`config.mk`:
```
export PLATFORM = asap7
export DESIGN_NAME = rr_lock_arbiter
export DESIGN_NICKNAME = d
export VERILOG_FILES = /design/src/rtl/rr_lock_arbiter.sv
export SDC_FILE = /design/constraint.sdc
export NUM_CORES = 1
export LEC_CHECK = 0
export ABC_AREA = 1
export BUFFER_PORTS_ARGS = -buffer_cell BUFx2_ASAP7_75t_R
export CAP_MARGIN = 20
export CORE_MARGIN = 1.5
export CORE_UTILIZATION = 50
export CORNER = TC
export CTS_CLUSTER_DIAMETER = 30
export CTS_CLUSTER_SIZE = 24
export DETAILED_ROUTE_END_ITERATION = 12
export GPL_TIMING_DRIVEN = 0
export PLACE_DENSITY = 0.68
export RECOVER_POWER = 100
export REMOVE_ABC_BUFFERS = 1
export SYNTH_ARGS = -nofsm -noshare
export SYNTH_HDL_FRONTEND = slang
export SYNTH_SLANG_ARGS = --single-unit
```
`constraint.sdc`:
```
# times in ps, capacitances in fF
create_clock -name clk -period 420 [get_ports clk]
set_input_delay 84 -clock clk [delete_from_list [all_inputs] [get_ports clk]]
set_output_delay 84 -clock clk [all_outputs]
set_load 0.5 [all_outputs]
```
`src/rtl/rr_lock_arbiter.sv`:
```
// Round-robin arbiter that grants one multi-cycle resource to N requesters.
// A grant stays locked until done, owner request drop, or hold timeout.
module rr_lock_arbiter #(
  parameter int unsigned N        = 8,
  parameter int unsigned MAX_HOLD = 16
) (
  input  logic                 clk,
  input  logic                 rst_n,
  input  logic [N-1:0]         req_i,
  input  logic                 done_i,
  output logic [N-1:0]         gnt_o,
  output logic [$clog2(N)-1:0] gnt_id_o,
  output logic                 busy_o,
  output logic                 timeout_o
);

  localparam int unsigned IDW = $clog2(N);
  localparam int unsigned HW  = $clog2(MAX_HOLD);
  localparam logic [IDW-1:0] LAST_ID  = IDW'(N - 1);
  localparam logic [HW-1:0]  HOLD_MAX = HW'(MAX_HOLD - 1);

  typedef enum logic {IDLE, LOCKED} state_e;

  state_e         state_q, state_d;
  logic [N-1:0]   gnt_q, gnt_d;
  logic [IDW-1:0] gnt_id_q, gnt_id_d;
  logic [IDW-1:0] ptr_q, ptr_d;
  logic [HW-1:0]  hold_q, hold_d;
  logic           busy_q, busy_d;
  logic           timeout_q, timeout_d;

  logic [IDW-1:0] next_ptr, sel_ptr, winner;
  logic [N-1:0]   mask, masked;
  logic           hold_at_max, owner_req, rel;

  // Lowest set index wins.
  function automatic logic [IDW-1:0] ffs(input logic [N-1:0] v);
    logic [IDW-1:0] idx;
    idx = '0;
    for (int i = N - 1; i >= 0; i--) begin
      if (v[i]) idx = IDW'(i);
    end
    return idx;
  endfunction

  // While locked the next winner is chosen as if the pointer had already advanced past the owner.
  always_comb begin
    mask     = '0;
    next_ptr = (gnt_id_q == LAST_ID) ? '0 : gnt_id_q + IDW'(1);
    sel_ptr  = (state_q == LOCKED) ? next_ptr : ptr_q;
    for (int i = 0; i < N; i++) begin
      mask[i] = (IDW'(i) >= sel_ptr);
    end
    masked = req_i & mask;
    winner = (masked != '0) ? ffs(masked) : ffs(req_i);
  end

  assign owner_req   = req_i[gnt_id_q];
  assign hold_at_max = (hold_q == HOLD_MAX);
  assign rel         = done_i | ~owner_req | hold_at_max;

  always_comb begin
    state_d   = state_q;
    gnt_d     = gnt_q;
    gnt_id_d  = gnt_id_q;
    ptr_d     = ptr_q;
    hold_d    = hold_q;
    busy_d    = busy_q;
    timeout_d = 1'b0;
    case (state_q)
      IDLE: begin
        if (req_i != '0) begin
          state_d  = LOCKED;
          gnt_d    = N'(1) << winner;
          gnt_id_d = winner;
          busy_d   = 1'b1;
          hold_d   = '0;
        end
      end
      LOCKED: begin
        if (!rel) begin
          hold_d = hold_q + HW'(1);
        end else begin
          ptr_d     = next_ptr;
          timeout_d = hold_at_max & ~done_i & owner_req;
          hold_d    = '0;
          if (req_i != '0) begin
            gnt_d    = N'(1) << winner;
            gnt_id_d = winner;
          end else begin
            state_d  = IDLE;
            gnt_d    = '0;
            gnt_id_d = '0;
            busy_d   = 1'b0;
          end
        end
      end
      default: state_d = IDLE;
    endcase
  end

  always_ff @(posedge clk or negedge rst_n) begin
    if (!rst_n) begin
      state_q   <= IDLE;
      gnt_q     <= '0;
      gnt_id_q  <= '0;
      ptr_q     <= '0;
      hold_q    <= '0;
      busy_q    <= 1'b0;
      timeout_q <= 1'b0;
    end else begin
      state_q   <= state_d;
      gnt_q     <= gnt_d;
      gnt_id_q  <= gnt_id_d;
      ptr_q     <= ptr_d;
      hold_q    <= hold_d;
      busy_q    <= busy_d;
      timeout_q <= timeout_d;
    end
  end

  assign gnt_o     = gnt_q;
  assign gnt_id_o  = gnt_id_q;
  assign busy_o    = busy_q;
  assign timeout_o = timeout_q;

endmodule

```
`asap7_excerpts/config.mk`:
```
# Excerpt of asap7/config.mk
# The design's config.mk overrides what is set with ?=.
export DONT_USE_CELLS          = *x1p*_ASAP7* *xp*_ASAP7*
export DONT_USE_CELLS          += SDF* ICG*
export IO_PLACER_H             ?= M4
export IO_PLACER_V             ?= M5
export MIN_ROUTING_LAYER       ?= M2
export MIN_CLK_ROUTING_LAYER   ?= M4
export MAX_ROUTING_LAYER       ?= M7
```
`asap7_excerpts/tech.lef`:
```
# Excerpt of asap7/lef/asap7_tech_1x_201209.lef
LAYER M2
  TYPE ROUTING ;
  DIRECTION HORIZONTAL ;
  WIDTH 0.018 ;
  PITCH 0.045 0.036 ;
END M2
LAYER M3
  TYPE ROUTING ;
  DIRECTION VERTICAL ;
  PITCH 0.036 ;
  WIDTH 0.018 ;
END M3
LAYER M4
  TYPE ROUTING ;
  DIRECTION HORIZONTAL ;
  PITCH 0.048 ;
  WIDTH 0.024 ;
END M4
LAYER M5
  TYPE ROUTING ;
  DIRECTION VERTICAL ;
  PITCH 0.048 ;
  WIDTH 0.024 ;
END M5
LAYER M6
  TYPE ROUTING ;
  DIRECTION HORIZONTAL ;
  PITCH 0.064 ;
  WIDTH 0.032 ;
END M6
LAYER M7
  TYPE ROUTING ;
  DIRECTION VERTICAL ;
  PITCH 0.064 ;
  WIDTH 0.032 ;
  TYPE ROUTING ;
  DIRECTION VERTICAL ;
END M7
# Excerpt of asap7/lef/asap7sc7p5t_28_R_1x_220121a.lef
SITE asap7sc7p5t
  CLASS CORE ;
  SIZE 0.054 BY 0.270 ;
END asap7sc7p5t
```
`asap7_excerpts/setRC.tcl`:
```
# Excerpt of asap7/setRC.tcl
# kohm/um and fF/um, for estimates until the routed wires are extracted.
set_layer_rc -layer M2 -resistance 4.62311E-02 -capacitance 1.84542E-01
set_layer_rc -layer M3 -resistance 3.63251E-02 -capacitance 1.53955E-01
set_layer_rc -layer M4 -resistance 2.03083E-02 -capacitance 1.89434E-01
set_layer_rc -layer M5 -resistance 1.93005E-02 -capacitance 1.71593E-01
set_layer_rc -layer M6 -resistance 1.18619E-02 -capacitance 1.76146E-01
set_layer_rc -layer M7 -resistance 1.25311E-02 -capacitance 1.47030E-01
set_wire_rc -signal -resistance 3.23151E-02 -capacitance 1.73323E-01
set_wire_rc -clock -resistance 5.13971E-02 -capacitance 1.44549E-01
```
`asap7_excerpts/cells.lib`:
```
/* An excerpt, not the whole library; the values are those that the flow read. It holds, for a
   selection of cell families, the type with the most instances after synthesis (run 1). It also
   covers part of the worst setup path after layout (run 1). Some of that path's arcs have their
   delay table, with only the index points near the path's slews and loads. Where several tables fit
   an arc's edges, the slowest sets its delay; tables that set no delay on this path are left out.
   Units and nominal conditions, the same in each file, are given once. Other cells, attributes and
   tables are omitted. */
/* asap7/lib/NLDM/asap7sc7p5t_AO_RVT_TT_nldm_211120.lib.gz */
library (asap7sc7p5t_AO_RVT_TT_nldm_211120) {
  delay_model : table_lookup;
  capacitive_load_unit (1,ff);
  leakage_power_unit : "1pW";
  time_unit : "1ps";
  voltage_unit : "1V";
  nom_temperature : 25;
  nom_voltage : 0.7;
  operating_conditions (PVT_0P7V_25C) {
    process : 1;
    temperature : 25;
    voltage : 0.7;
  }
  lu_table_template (delay_template_7x7_x1) {
    variable_1 : input_net_transition;
    variable_2 : total_output_net_capacitance;
  }
  cell (AO21x1_ASAP7_75t_R) {
    area : 0.08748;
    pin (Y) {
      direction : output;
      function : "(A1 * A2) + (B)";
      timing () {
        related_pin : "B";
        timing_sense : positive_unate;
        timing_type : combinational;
        when : "(!A1 * A2)";
        cell_rise (delay_template_7x7_x1) {
          index_1 ("10, 20, 40, 80, 160");
          index_2 ("0.72, 1.44");
          values ( \
            "15.5146, 18.6053", \
            "18.483, 21.5831", \
            "22.6296, 25.7789", \
            "28.2606, 31.4882", \
            "35.554, 38.9825" \
          );
        }
      }
    }
    pin (A1) {
      direction : input;
      capacitance : 0.556025;
    }
    pin (A2) {
      direction : input;
      capacitance : 0.57002;
    }
    pin (B) {
      direction : input;
      capacitance : 0.570737;
    }
  }
}
/* asap7/lib/NLDM/asap7sc7p5t_INVBUF_RVT_TT_nldm_220122.lib.gz */
library (asap7sc7p5t_INVBUF_RVT_TT_nldm_211120) {
  lu_table_template (delay_template_7x7_x1) {
    variable_1 : input_net_transition;
    variable_2 : total_output_net_capacitance;
  }
  cell (INVx1_ASAP7_75t_R) {
    area : 0.04374;
    leakage_power () {
      value : 51.1588;
    }
    pin (Y) {
      direction : output;
      function : "!A";
      timing () {
        related_pin : "A";
        timing_sense : negative_unate;
        timing_type : combinational;
        cell_rise (delay_template_7x7_x1) {
          index_1 ("80, 160, 320");
          index_2 ("2.88, 5.76, 11.52");
          values ( \
            "38.7407, 54.3196, 77.9532", \
            "53.061, 74.7708, 106.1", \
            "72.259, 102.852, 146.785" \
          );
        }
      }
    }
    pin (A) {
      direction : input;
      capacitance : 0.619928;
    }
  }
}
/* asap7/lib/NLDM/asap7sc7p5t_OA_RVT_TT_nldm_211120.lib.gz */
library (asap7sc7p5t_OA_RVT_TT_nldm_211120) {
  lu_table_template (delay_template_7x7_x1) {
    variable_1 : input_net_transition;
    variable_2 : total_output_net_capacitance;
  }
  cell (OAI21x1_ASAP7_75t_R) {
    area : 0.11664;
    leakage_power () {
      value : 140.085;
    }
    pin (Y) {
      direction : output;
      function : "(!A1 * !A2) + (!B)";
      timing () {
        related_pin : "B";
        timing_sense : negative_unate;
        timing_type : combinational;
        when : "(!A1 * A2)";
        cell_fall (delay_template_7x7_x1) {
          index_1 ("20, 40, 80, 160");
          index_2 ("1.44, 2.88, 5.76");
          values ( \
            "15.0063, 19.373, 27.5656", \
            "19.4435, 25.0625, 34.3845", \
            "25.3402, 32.9824, 45.1841", \
            "32.9743, 43.1117, 59.5788" \
          );
        }
      }
    }
    pin (A1) {
      direction : input;
      capacitance : 1.1124;
    }
    pin (A2) {
      direction : input;
      capacitance : 0.952497;
    }
    pin (B) {
      direction : input;
      capacitance : 1.25069;
    }
  }
}
/* asap7/lib/NLDM/asap7sc7p5t_SEQ_RVT_TT_nldm_220123.lib */
library (asap7sc7p5t_SEQ_RVT_TT_nldm_220123) {
  lu_table_template (delay_template_7x7) {
    variable_1 : input_net_transition;
    variable_2 : total_output_net_capacitance;
  }
  cell (DFFASRHQNx1_ASAP7_75t_R) {
    area : 0.37908;
    pin (QN) {
      direction : output;
      function : "IQN";
      timing () {
        related_pin : "CLK";
        timing_sense : non_unate;
        timing_type : rising_edge;
        cell_fall (delay_template_7x7) {
          index_1 ("10, 20, 40");
          index_2 ("2.88, 5.76, 11.52");
          values ( \
            "68.9454, 82.3745, 103.994", \
            "72.3062, 85.7377, 107.359", \
            "77.9739, 91.4094, 113.046" \
          );
        }
      }
    }
    pin (CLK) {
      direction : input;
      capacitance : 0.462899;
    }
    pin (D) {
      direction : input;
      capacitance : 0.561679;
    }
    pin (RESETN) {
      direction : input;
      capacitance : 0.73979;
    }
    pin (SETN) {
      direction : input;
      capacitance : 1.07945;
    }
    ff (IQN,IQNN) {
      clear : "!SETN";
      clocked_on : "CLK";
      next_state : "!D";
      preset : "!RESETN";
    }
  }
}
/* asap7/lib/NLDM/asap7sc7p5t_SIMPLE_RVT_TT_nldm_211120.lib.gz */
library (asap7sc7p5t_SIMPLE_RVT_TT_nldm_211120) {
  lu_table_template (delay_template_7x7_x1) {
    variable_1 : input_net_transition;
    variable_2 : total_output_net_capacitance;
  }
  cell (NAND2x1_ASAP7_75t_R) {
    area : 0.08748;
    pin (Y) {
      direction : output;
      function : "(!A) + (!B)";
      timing () {
        related_pin : "B";
        timing_sense : negative_unate;
        timing_type : combinational;
        cell_rise (delay_template_7x7_x1) {
          index_1 ("20, 40, 80");
          index_2 ("1.44, 2.88");
          values ( \
            "16.7799, 22.6515", \
            "22.5123, 29.8862", \
            "30.6965, 40.686" \
          );
        }
      }
    }
    pin (A) {
      direction : input;
      capacitance : 0.990183;
    }
    pin (B) {
      direction : input;
      capacitance : 0.990331;
    }
  }
  cell (NOR2x1_ASAP7_75t_R) {
    area : 0.08748;
    leakage_power () {
      value : 82.0628;
    }
    pin (Y) {
      direction : output;
      function : "(!A * !B)";
    }
    pin (A) {
      direction : input;
      capacitance : 1.00136;
    }
    pin (B) {
      direction : input;
      capacitance : 1.01718;
    }
  }
  cell (NOR2x2_ASAP7_75t_R) {
    area : 0.1458;
    pin (Y) {
      direction : output;
      function : "(!A * !B)";
      timing () {
        related_pin : "B";
        timing_sense : negative_unate;
        timing_type : combinational;
        cell_rise (delay_template_7x7_x1) {
          index_1 ("20, 40, 80");
          index_2 ("2.88, 5.76, 11.52");
          values ( \
            "16.01, 21.7877, 33.1574", \
            "20.4957, 27.949, 39.6375", \
            "26.5314, 36.6688, 52.0416" \
          );
        }
      }
    }
    pin (A) {
      direction : input;
      capacitance : 1.93079;
    }
    pin (B) {
      direction : input;
      capacitance : 2.05083;
    }
  }
}
```
# Yosys cells after proc, flatten, opt, wreduce, memory -nomap -nowiden
# Index checks and enable logic that the tools add are counted.
# totals
regBits	21
inputBits	11
out_inout_bits	13
word_cells	77
# op_classes
n_addsub	2
n_lt_le_gt_ge	8
n_eq_ne	5
shift	1
mux	41
bitwise	8
n_reduce_logical	5
# ops
cell	count
$mux 3	22
$mux 8	3
$pmux 8 s2	1
$reduce_bool 8->1	2
$ge 3x3->1 const A	3
$and 8x8->8	1
$mux 1	8
$mux 4	2
$pmux 4 s2	1
$shl 1x3->8 const A	1
$ge 1x3->1 const A	2
$ge 2x3->1 const A	2
$pmux 3 s2	1
$add 4x1->4 const B	1
$eq 4x4->1 const B	1
$lt 3x4->1 const B	1
$ne 2x2->1 const B	2
$pmux 1 s2	2
$reduce_and 2->1	2
$add 3x1->3 const B	1
$bmux 1 s3	1
$eq 3x3->1 const B	1
$not 1->1	3
$reduce_and 3->1	1
3 further kinds	5

# Depth between registers and ports, before layout
# Gate-level depths: netlist (run 1).
# logic_depth
depth_word	18
ltp_mapped	15
ltp_nobuf	14

# Worst setup path before layout (run 1)
# OpenSTA, ideal clock, no wires.
# synth_timing
kind	register to register
startpoint	register gnt_id_q[0] (netlist: gnt_id_o[0])
endpoint	register gnt_q[1] (netlist: gnt_o[1])
setup_ps	28.1
t_arrival_ps	322.4
path_slack_ps	69.5
path_stages_with_launch	14
period_less_slack_ps	350.5
path_cell_list	DFFASRHQNx1 -> BUFx12f -> XOR2x1 -> AOI21x1 -> AOI21x1 -> NOR2x1 -> NOR2x2 -> INVx1 -> NOR2x1 -> OAI21x1 -> OAI21x1 -> INVx3 -> NAND2x2 -> OAI21x1
# synth_between
elab_chain_len	17
word_cells_on_any_way	33
# synth_lines
element	line_no	rtl
start: declaration	26	logic [IDW-1:0] gnt_id_q, gnt_id_d;
start signal: assignment	114	gnt_id_q <= gnt_id_d;
$add 3x1->3 / $eq 3x3->1 (equally long branches)	49	next_ptr = (gnt_id_q == LAST_ID) ? '0 : gnt_id_q + IDW'(1);
$mux 3	49	
$mux 3	50	sel_ptr = (state_q == LOCKED) ? next_ptr : ptr_q;
$ge 3x3->1	52	mask[i] = (IDW'(i) >= sel_ptr);
$and 8x8->8	54	masked = req_i & mask;
$mux 3 (7 in series)	41	if (v[i]) idx = IDW'(i);
$mux 3	55	winner = (masked != '0) ? ffs(masked) : ffs(req_i);
$shl 1x3->8	74, 88	
$mux 8	87	if (req_i != '0) begin
$mux 8	81	if (!rel) begin
$pmux 8 s2	70	case (state_q)
end signal: assignment	113	gnt_q <= gnt_d;
end: declaration	25	logic [N-1:0] gnt_q, gnt_d;
# Several ways; a longest one is shown, not always the timed one. The select of a mux whose other input is x is not followed.
# A chain may end at the register's enable or synchronous reset.

# Final worst setup path (run 1)
# layout_timing
startpoint	register gnt_id_q[1] (netlist: gnt_id_o[1])
endpoint	register gnt_q[3] (netlist: gnt_o[3])
# Same word-level chain as after synthesis.

# Cells and area after synthesis (run 1), for the excerpt's cell types
# synth_cells_by_type
cell	count	area_um2
INVx1	36	1.575
NOR2x1	25	2.187
OAI21x1	23	2.683
DFFASRHQNx1	21	7.961
AO21x1	17	1.487
NAND2x1	10	0.875
NOR2x2	3	0.437
types not in the excerpt (24)	63	6.911
total	198	24.115

# Cell delays on the worst setup path of the routed design (run 1)
# With extracted wires. A load is pins plus wire; the timer also models wire resistance, so a delay can differ from the table's value at that load.
# layout_path_start
kind	register to register
launch_clk_at_ps	46.1
# layout_path_arcs
cell	arc	edges	input_wire_delay_ps	input_transition_ps	fanout	load_fF	arc_delay_ps	out_arrival_ps
DFFASRHQNx1	CLK->QN	rise->fall	0.0	34.6	8	10.47	106.7	152.8
INVx1	A->Y	fall->rise	1.5	92.3	5	4.04	47.4	201.7
AO21x1	B->Y	rise->rise	0.4	58.5	1	0.75	25.4	227.6
AO21x1	B->Y	rise->rise	0.1	11.3	1	1.03	17.2	244.8
AOI221x1	A1->Y	rise->fall	0.1	14.0	2	2.62	29.6	274.5
NAND2x1	B->Y	fall->rise	0.5	46.9	3	2.74	31.0	306.0
NOR2x1	B->Y	rise->fall	0.1	36.9	5	5.34	33.6	339.7
NOR2x2	B->Y	fall->rise	0.3	44.2	8	7.99	32.9	372.9
OAI21x1	B->Y	rise->fall	1.8	47.0	4	4.86	33.0	407.6
OAI21x1	A1->Y	fall->rise	0.5	42.9	1	0.65	19.5	427.7
# layout_path_end
t_arrival_ps	427.7
t_required_ps	447.8
path_slack_ps	20.1

==> reports/qor.yml, run 1 <==
status: "completed"
rsz0062_at_grt: "no"
hpwl_um: 362
grt_overflow: 0
chipWidth_um: 9.94
synth_ff_type: "DFFASRHQNx1"
port_buffers: 23
worst-setup-path-type: "flip-flop to flip-flop"
core-area_um2: 46.7
first_iter_violations: 25
vias_per_cell: 5.82
routabilityCongestion: 0.517
yosysSeqAreaShare: 0.330
die-area_um2: 98.9
ant_nets: 0
post-synth-top-count-cell: "INVx1"
finalSetupTns_ps: 0
r2r-end: "gnt_o[3]$_DFFE_PN0P_"
min_period_ps: 400
crit_path_max_fanout: 8
cts.reportedPaths.clkPinSlew_ps: 35
drt_wl_total_um: 422
insertion_delay_ps: 46
remaining_drc_errors: 0
dr.pass1.iters: 2
core.rowCount: 25
die_h_um: 9.94
leakage_nw: 18.0
worst_ir_drop_vdd_uv: 2670
ys_ff_latch: 21
maxCapViolCount: 0
tritoncts: "built"
yosysWarnings: 1
synthToLayoutAreaGrowth_pct: 15.8
crit_path_end_kind: "flip-flop"
wire_per_inst_um: 1.44
worstPathArrival_ps: 428
cts_made_buffers: 3
yosys.area.top_type: "DFFASRHQNx1"
initial_utilization: 0.517
antennaDiodeCount: 0
cts.sinks: 21
layout_worst_path_cycle_share: 0.952
cts_setup_buffers: 3
tightest_slew_ps: 122
grt_usage: 0.0542
cp.required_ps: 448
timing.reg2reg.setup_slack_ps: 20
r2r-start: "gnt_id_o[1]$_DFFE_PN0P_"
slew_viol_final: 0
synth_area_um2: 24.1
crit_path_start_kind: "flip-flop"
pre_cts_ws_ps: -6.49
cts-resized-gates: 0
setup_slack_ps: 20.1
drive_above_1_share: 0.214
vias: 1705
hold_viol: 0
finClkSkew_ps: 3.92
synth.avg_cell_area_um2: 0.122
clockBufferDepth: 2
syn_inst: 198
synth_top_cell_area_share: 0.330
setup_viol: 0
htreeDepth: 1
grt_pass1_vias: 1590
slew_headroom: 0.620
synth_area_leaders: "DFFASRHQNx1, OAI21x1, NOR2x1"
hold_buffers: 0
max_freq_mhz: 2500
synthTopCellsByCount: "INVx1, NOR2x1, OAI21x1"
io_pins: 24
worst_r2r_path_depth: 9
ys_async_sr_fraction: 1.00
grt_pass1_wl_um: 708
power.density_nw_per_um2: 14800
fill_cells: 301
min_path_type: "primary input to asynchronous set/reset pin"
synth_cell_types: 31
cts_root_buf: "BUFx2"
grt_max_degree: 22
final_nets: 255
report_power, final:
part | switching [mW] | leakage [nW] | internal [mW]
clock network | 0.0172 | 0.273 | 0.00975
logic | 0.180 | 14.4 | 0.110
registers | 0.0212 | 3.35 | 0.0747
through the flow:
step           total power, mW  area, µm²  std cells  hold WS [ps]  utilization
2_1_floorplan            0.345       24.3        213          56.9            -
3_3_place_gp             0.384       27.4        286          60.5        0.588
3_5_place_dp             0.386       27.4        286          61.1        0.588
4_1_cts                  0.418       28.0        293          42.7        0.600
5_1_grt                  0.433       27.9        293          41.1        0.599
6_report                 0.413       27.9        293          40.4        0.599
kinds of logic (layout without fill, tap and decap cells):
kind of cell / after synthesis / count (layout) / synth area share
xor+xnor: 3 / 3 / 0.0212
compound gates: 59 / 59 / 0.269
simple gates: 65 / 65 / 0.259
flops: 21 / 21 / 0.330
other cells: 1 / 21 / 0.00181
buf+inv: 48 / 73 / 0.114
fa+ha+maj: 1 / 1 / 0.00544
registers in the layout, indices dropped and copies added (netlist names):
name,flops
timeout_o,1
state_q,1
gnt_o,8
busy_o,1
gnt_id_o,3
hold_q,4
ptr_q,3
area by class of cell:
type / instances / area (µm²) / share of cell area
clock buffer: 4 / 0.292 / 0.0104
inverter: 43 / 2.01 / 0.0720
multi-input combinational: 128 / 13.4 / 0.479
sequential: 21 / 7.96 / 0.285
tap: 50 / 1.46 / 0.0522
tie: 21 / 0.919 / 0.0329
timing repair buffer: 26 / 1.92 / 0.0689
routing by layer:
metal,routed length (µm),vias up,global-route usage
M3,210,69,0.110
M1,-,698,-
M4,29,17,0.0152
M7,0,-,0
M5,11,0,0.0153
M2,170,921,0.122
M6,0,0,0
worst max-delay path by stage:
stage | startpoint | end | slack, ps
2_1_floorplan | gnt_id_o[0]$_DFFE_PN0P_ | gnt_o[1]$_DFFE_PN0P_ | 25
6_report | gnt_id_o[1]$_DFFE_PN0P_ | gnt_o[3]$_DFFE_PN0P_ | 20
3_3_place_gp | gnt_id_o[0]$_DFFE_PN0P_ | gnt_o[5]$_DFFE_PN0P_ | -4
3_5_place_dp | gnt_id_o[0]$_DFFE_PN0P_ | gnt_o[5]$_DFFE_PN0P_ | -6
4_1_cts | gnt_id_o[1]$_DFFE_PN0P_ | gnt_o[4]$_DFFE_PN0P_ | 22
5_1_grt | gnt_id_o[1]$_DFFE_PN0P_ | gnt_o[1]$_DFFE_PN0P_ | 4
critical path, cell delays in order, from the launching register on:
cell	delay (ps)
DFFASRHQNx1	107
INVx1	47
AO21x1	25
AO21x1	17
AOI221x1	30
NAND2x1	31
NOR2x1	34
NOR2x2	33
OAI21x1	33
OAI21x1	20
layout by cell type, fill, tap and decap left out:
master       instances
AND2x2               3
AND3x1               6
AO21x1              17
AO21x2               1
AO32x1               2
AOI211x1             1
AOI21x1             11
AOI221x1             1
BUFx2               28
BUFx3                2
DFFASRHQNx1         21
INVx1               38
INVx2                2
INVx3                2
INVx4                1
MAJx2                1
NAND2x1             10
NAND2x2              4
NOR2x1              25
NOR2x2               3
NOR3x1               2
OA211x2              1
OA21x2               2
OAI21x1             23
OR2x2                1
OR3x1               11
TIEHIx1             21
XNOR2x1              1
XOR2x1               1
XOR2x2               1
No activity file was read; power rests on OpenSTA's default activity.
==> inputs of run 2 (changes only) <==
--- a/config.mk
+++ b/config.mk
@@ -6,16 +6,18 @@
 export NUM_CORES = 1
 export LEC_CHECK = 0
 export ABC_AREA = 1
-export BUFFER_PORTS_ARGS = -buffer_cell BUFx2_ASAP7_75t_R
 export CAP_MARGIN = 20
+export CELL_PAD_IN_SITES_DETAIL_PLACEMENT = 1
+export CELL_PAD_IN_SITES_GLOBAL_PLACEMENT = 2
 export CORE_MARGIN = 1.5
-export CORE_UTILIZATION = 50
+export CORE_UTILIZATION = 40
 export CORNER = TC
 export CTS_CLUSTER_DIAMETER = 30
 export CTS_CLUSTER_SIZE = 24
 export DETAILED_ROUTE_END_ITERATION = 12
+export DONT_BUFFER_PORTS = 1
 export GPL_TIMING_DRIVEN = 0
-export PLACE_DENSITY = 0.68
+export PLACE_DENSITY = 0.76
 export RECOVER_POWER = 100
 export REMOVE_ABC_BUFFERS = 1
 export SYNTH_ARGS = -nofsm -noshare
==> run 2 against run 1 <==
Against the previous run: clock skew increased by 2.5 ps; via count shrank 3.6%; critical path type unchanged; largest cell class unchanged; global-route usage up 0.098 points; highest routed layer unchanged; sequential power is 0.6% lower.
==> reports/qor.yml, run 2 (synthesis gave the netlist of run 1 again) <==
worst_r2r_path_depth: 12  # was 9
die-area_um2: 116  # was 98.9 µm²
htreeDepth: 1  # unchanged
cts_made_buffers: 3  # unchanged
synthToLayoutAreaGrowth_pct: 11.9  # was 15.8%
timing.reg2reg.setup_slack_ps: 26  # was 20 ps
wire_per_inst_um: 1.72  # was 1.44 µm
crit_path_max_fanout: 8  # unchanged
port_buffers: 0  # was 23
pre_cts_ws_ps: -10.8  # was -6.49 ps
vias: 1643  # was 1,705
die_h_um: 10.8  # was 9.94 µm
drt_wl_total_um: 481  # was 422 µm
m2_length_um: 184  # was 170 µm
tritoncts: "built"  # unchanged
instances_no_fill: 280  # was 293
cp_cell_sequence: "NOR2x2 -> NAND2x1 -> AOI21x1 -> NOR2x1 -> INVx1 -> AO21x1 -> NAND2x2 -> OR2x2 -> OAI21x1 -> INVx3 -> NAND2x2 -> OAI21x1"  # was INVx1 -> AO21x1 -> AO21x1 -> AOI221x1 -> NAND2x1 -> NOR2x1 -> NOR2x2 -> OAI21x1 -> OAI21x1
finClkSkew_ps: 6.47  # was 3.92 ps
place_area_um2: 25.9  # was 27.4 µm²
dr.pass1.iters: 2  # unchanged
placedCellCount: 269  # was 286
power.density_nw_per_um2: 15300  # was 14,800 nW/µm²
setup_viol: 0  # unchanged
status: "completed"  # unchanged
crit_path_start_kind: "flip-flop"  # unchanged
grt_pass1_vias: 1719  # was 1,590
final_nets: 236  # was 255
cpPeakStageDelay_ps: 108  # was 107 ps
m4_length_um: 38  # was 29 µm
cts_root_buf: "BUFx2"  # unchanged
core-area_um2: 58.4  # was 46.7 µm²
holdWs_ps: 6.08  # was 40.4 ps
ant_nets: 0  # unchanged
wl_m3_um: 238  # was 210 µm
fin_total_pwr_uw: 412  # was 413 µW
core.rowCount: 28  # was 25
final_cell_mix: "INVx1, NOR2x1, OAI21x1"  # was INVx1, BUFx2, NOR2x1
fin_area_um2: 27.0  # was 27.9 µm²
largest_reg_flops: 8  # unchanged
cts.reportedPaths.clkPinSlew_ps: 40  # was 35 ps
vias_per_cell: 5.87  # was 5.82
max_freq_mhz: 2540  # was 2500 MHz
tightest_slew_ps: 122  # about the same
rsz0062_at_grt: "no"  # unchanged
finalSetupTns_ps: 0  # unchanged
min_path_type: "primary input to asynchronous set/reset pin"  # unchanged
cts.sinks: 21  # unchanged
initial_utilization: 0.413  # was 0.517
drive_above_1_share: 0.152  # was 0.214
first_iter_violations: 38  # was 25
worstPathArrival_ps: 425  # was 428 ps
grt_overflow: 0  # unchanged
cts-resized-gates: 0  # unchanged
crit_path_end_kind: "flip-flop"  # unchanged
worst-setup-path-type: "flip-flop to flip-flop"  # unchanged
setup_slack_ps: 25.9  # was 20.1 ps
remaining_drc_errors: 0  # unchanged
layout_worst_path_cycle_share: 0.938  # was 0.952
hold_viol: 0  # unchanged
grt_usage: 0.0552  # was 0.0542
cp.required_ps: 451  # was 448 ps
min_period_ps: 394  # was 400 ps
slew_headroom: 0.617  # was 0.620
insertion_delay_ps: 49  # was 46 ps
grt_max_degree: 22  # unchanged
io_pins: 24  # unchanged
routabilityCongestion: 0.525  # was 0.517
r2r-start: "gnt_id_o[1]$_DFFE_PN0P_"  # unchanged
maxCapViolCount: 0  # unchanged
slew_viol_final: 0  # unchanged
crit_slowest_cell: "DFFASRHQNx1"  # unchanged
hpwl_um: 410  # was 362 µm
fill_cells: 423  # was 301
mostFrequentLayoutCell: "INVx1"  # unchanged
r2r-end: "gnt_o[5]$_DFFE_PN0P_"  # was gnt_o[3]$_DFFE_PN0P_
final_util: 0.462  # was 0.599
leakage_nw: 17.2  # was 18.0 nW
antennaDiodeCount: 0  # unchanged
grt_pass1_wl_um: 798  # was 708 µm
clockBufferDepth: 2  # unchanged
worst_ir_drop_vdd_uv: 2270  # was 2670 µV
chipWidth_um: 10.8  # was 9.94 µm
==> run 2: changes by cell type in the layout (fill, tap and decap cells not counted) <==
cell and change:
BUFx10 +1, BUFx2 -23, BUFx3 +2, BUFx6f +1
INVx1 -1, INVx2 +1
==> run 2: worst max path at each step <==
stage / start / end / cells past startpoint
2_1_floorplan: gnt_id_o[0]$_DFFE_PN0P_ / gnt_o[1]$_DFFE_PN0P_ / 12
3_3_place_gp: gnt_id_o[0]$_DFFE_PN0P_ / gnt_o[5]$_DFFE_PN0P_ / 12
3_5_place_dp: gnt_id_o[0]$_DFFE_PN0P_ / gnt_o[5]$_DFFE_PN0P_ / 12
4_1_cts: gnt_id_o[1]$_DFFE_PN0P_ / gnt_o[5]$_DFFE_PN0P_ / 12
5_1_grt: gnt_id_o[1]$_DFFE_PN0P_ / gnt_o[1]$_DFFE_PN0P_ / 12
6_report: gnt_id_o[1]$_DFFE_PN0P_ / gnt_o[5]$_DFFE_PN0P_ / 12
==> run 2: area by class of cell <==
| class | count | area (µm²) | share of cell area |
|---|---|---|---|
| timing repair buffer | 7 | 0.642 | 0.0238 |
| multi-input combinational | 128 | 13.4 | 0.496 |
| sequential | 21 | 7.96 | 0.295 |
| clock buffer | 4 | 0.423 | 0.0157 |
| inverter | 43 | 2.03 | 0.0751 |
| tap | 56 | 1.63 | 0.0605 |
| tie | 21 | 0.919 | 0.0341 |
==> run 2: layer usage <==
layer / vias up / part of all wire / GRT usage
M7: - / 0 / 0
M6: 0 / 0 / 0
M5: 0 / 0.040 / 0.0170
M4: 12 / 0.079 / 0.0207
M3: 61 / 0.49 / 0.116
M2: 912 / 0.38 / 0.113
M1: 658 / - / -
==> run 2: power by group <==
| part | total, mW | leakage, nW | internal, mW | switching [mW] |
|---|---|---|---|---|
| registers | 0.0953 | 3.35 | 0.0747 | 0.0207 |
| logic | 0.281 | 13.3 | 0.102 | 0.179 |
| clock network | 0.0359 | 0.512 | 0.0174 | 0.0185 |
==> run 2: worst max-delay path: cells and delay by family (launching register included) <==
kind            cells  cell delay (ps)
simple gates        6              134
flops               1              108
buf+inv             2               45
compound gates      4               88
==> run 2: repair_timing <==
action	CTS	global route
endpoints found under the setup margin	8	4
hold endpoints to repair	0	4
hold buffers	0	1
setup buffers	2	4
==> inputs of run 3 (changes only) <==
--- a/config.mk
+++ b/config.mk
@@ -16,8 +16,7 @@
 export CTS_CLUSTER_SIZE = 24
 export DETAILED_ROUTE_END_ITERATION = 12
 export DONT_BUFFER_PORTS = 1
-export GPL_TIMING_DRIVEN = 0
-export PLACE_DENSITY = 0.76
+export PLACE_DENSITY_LB_ADDON = 0.1
 export RECOVER_POWER = 100
 export REMOVE_ABC_BUFFERS = 1
 export SYNTH_ARGS = -nofsm -noshare
==> run 3 against run 2 <==
Against the previous run: largest power group unchanged; critical endpoint is now gnt_o[1]$_DFFE_PN0P_; register-to-register slack worse by 2 ps; critical path depth stayed put; core utilization is 0.70 points lower; total power is 0.15% lower; largest cell class unchanged.
==> reports/qor.yml, run 3 (synthesis gave the netlist of run 1 again) <==
status: "completed"  # unchanged
tightest_slew_ps: 128  # was 122 ps
synthToLayoutAreaGrowth_pct: 10.2  # was 11.9%
clockBufferDepth: 2  # unchanged
largest_reg_flops: 8  # unchanged
fill_cells: 421  # was 423
first_iter_violations: 50  # was 38
die-area_um2: 116  # unchanged
cts.sinks: 21  # unchanged
cts-resized-gates: 0  # unchanged
finalSetupTns_ps: 0  # unchanged
cpPeakStageDelay_ps: 110  # was 108 ps
cts_setup_buffers: 0  # was 2
multi_input_area_um2: 13.4  # unchanged
setup_viol: 0  # unchanged
maxCapViolCount: 0  # unchanged
chipWidth_um: 10.8  # unchanged
min_path_type: "primary input to asynchronous set/reset pin"  # unchanged
mostFrequentLayoutCell: "INVx1"  # unchanged
drive_above_1_share: 0.136  # was 0.152
final_cell_mix: "INVx1, NOR2x1, OAI21x1"  # unchanged
use_m4: 0.0235  # was 0.0207
cp_cell_sequence: "NOR2x2 -> NAND2x1 -> AOI21x1 -> NOR2x1 -> INVx1 -> AO21x1 -> NAND2x2 -> OR2x2 -> OAI21x1 -> INVx3 -> NAND2x2 -> OAI21x1"  # unchanged
hpwl_um: 416  # was 410 µm
min_period_ps: 396  # was 394 ps
rsz0062_at_grt: "no"  # unchanged
initial_utilization: 0.413  # unchanged
worst_ir_drop_vdd_uv: 2720  # was 2270 µV
core.rowCount: 28  # unchanged
timing.reg2reg.setup_slack_ps: 24  # was 26 ps
vias_per_cell: 5.96  # was 5.87
port_buffers: 0  # unchanged
max_freq_mhz: 2520  # was 2540 MHz
power.density_nw_per_um2: 15500  # was 15,300 nW/µm²
remaining_drc_errors: 0  # unchanged
hold_buffers: 0  # unchanged
core-area_um2: 58.4  # unchanged
grt_util_m3: 0.113  # was 0.116
busiest_layer: "M2"  # was M3
leakage_nw: 16.3  # was 17.2 nW
vias: 1646  # was 1,643
cp.required_ps: 449  # was 451 ps
worstPathArrival_ps: 426  # was 425 ps
cts_made_buffers: 3  # unchanged
wire_per_inst_um: 1.79  # was 1.72 µm
worst-setup-path-type: "flip-flop to flip-flop"  # unchanged
io_pins: 24  # unchanged
fin_total_pwr_uw: 412  # about the same
grt_usage: 0.0546  # was 0.0552
grt_overflow: 0  # unchanged
cts_root_buf: "BUFx2"  # unchanged
grt_pass1_vias: 1605  # was 1,719
grt_max_degree: 22  # unchanged
htreeDepth: 1  # unchanged
antennaDiodeCount: 0  # unchanged
ant_nets: 0  # unchanged
dr.pass1.iters: 3  # was 2
tritoncts: "built"  # unchanged
finClkSkew_ps: 4.90  # was 6.47 ps
crit_path_end_kind: "flip-flop"  # unchanged
crit_path_start_kind: "flip-flop"  # unchanged
hold_viol: 0  # unchanged
use_m2: 0.118  # was 0.113
drt_wl_total_um: 493  # was 481 µm
insertion_delay_ps: 49  # about the same
routabilityCongestion: 0.519  # was 0.525
grt_pass1_wl_um: 795  # was 798 µm
final_nets: 232  # was 236
crit_path_max_fanout: 8  # unchanged
regArea_um2: 7.96  # unchanged
slew_headroom: 0.600  # was 0.617
slew_viol_final: 0  # unchanged
layout_worst_path_cycle_share: 0.944  # was 0.938
die_h_um: 10.8  # unchanged
crit_slowest_cell: "DFFASRHQNx1"  # unchanged
cts.reportedPaths.clkPinSlew_ps: 39  # was 40 ps
-- run 3: cell count changes in the layout (fill, tap and decap cells not counted), sizes merged --
| cell | previous run | this run |
|---|---|---|
| BUF | 11 | 7 |
-- run 3: metal layers --
metal,share of wire,vias up,routed length (µm)
M1,-,650,-
M7,0,-,0
M4,0.085,9,42
M6,0,0,0
M5,0.022,0,11
M3,0.51,57,250
M2,0.39,930,190
-- run 3: power breakdown --
part / leakage (nW) / switching [mW] / internal [mW]
clock network: 0.512 / 0.0191 / 0.0174
registers: 3.35 / 0.0187 / 0.0746
logic: 12.4 / 0.182 / 0.100
total: 16.3 / 0.220 / 0.192
-- run 3: final timing paths --
path | cells past startpoint | startpoint | to
max | 12 | gnt_id_o[1]$_DFFE_PN0P_ | gnt_o[1]$_DFFE_PN0P_
min | 0 | rst_n | gnt_o[7]$_DFFE_PN0P_
max reg2reg | 12 | gnt_id_o[1]$_DFFE_PN0P_ | gnt_o[1]$_DFFE_PN0P_
min reg2reg | 1 | ptr_q[2]$_DFFE_PN0P_ | ptr_q[2]$_DFFE_PN0P_
max in group asynchronous | 1 | rst_n | ptr_q[1]$_DFFE_PN0P_
min in group clk | 1 | ptr_q[2]$_DFFE_PN0P_ | ptr_q[2]$_DFFE_PN0P_
-- run 3: final cells by class --
cell class	count	share of cell area
Multi-Input combinational cell	128	0.503
Sequential cell	21	0.300
Inverter	43	0.0763
Tap cell	56	0.0615
Tie cell	21	0.0346
Clock buffer	4	0.0159
Timing Repair Buffer	3	0.00878
-- run 3: worst max-delay path, delay by kind of cell (launching register included) --
| family | cells | cell delay [ps] |
|---|---|---|
| AND/OR/NAND/NOR | 6 | 134 |
| buffers and inverters | 2 | 44 |
| AO/OA/AOI/OAI | 4 | 86 |
| flip-flops | 1 | 110 |
-- run 3: stage by stage --
stage	area, µm²	util	hold slack [ps]	instances	setup slack [ps]
floorplan	24.3	-	56.9	213	25.3
global placement	26.1	0.447	63.3	271	35.2
detailed placement	26.1	0.447	62.4	271	26.4
CTS	26.5	0.454	3.63	275	21.4
global route	26.6	0.455	0.676	276	1.97
finish	26.6	0.455	5.62	276	23.5
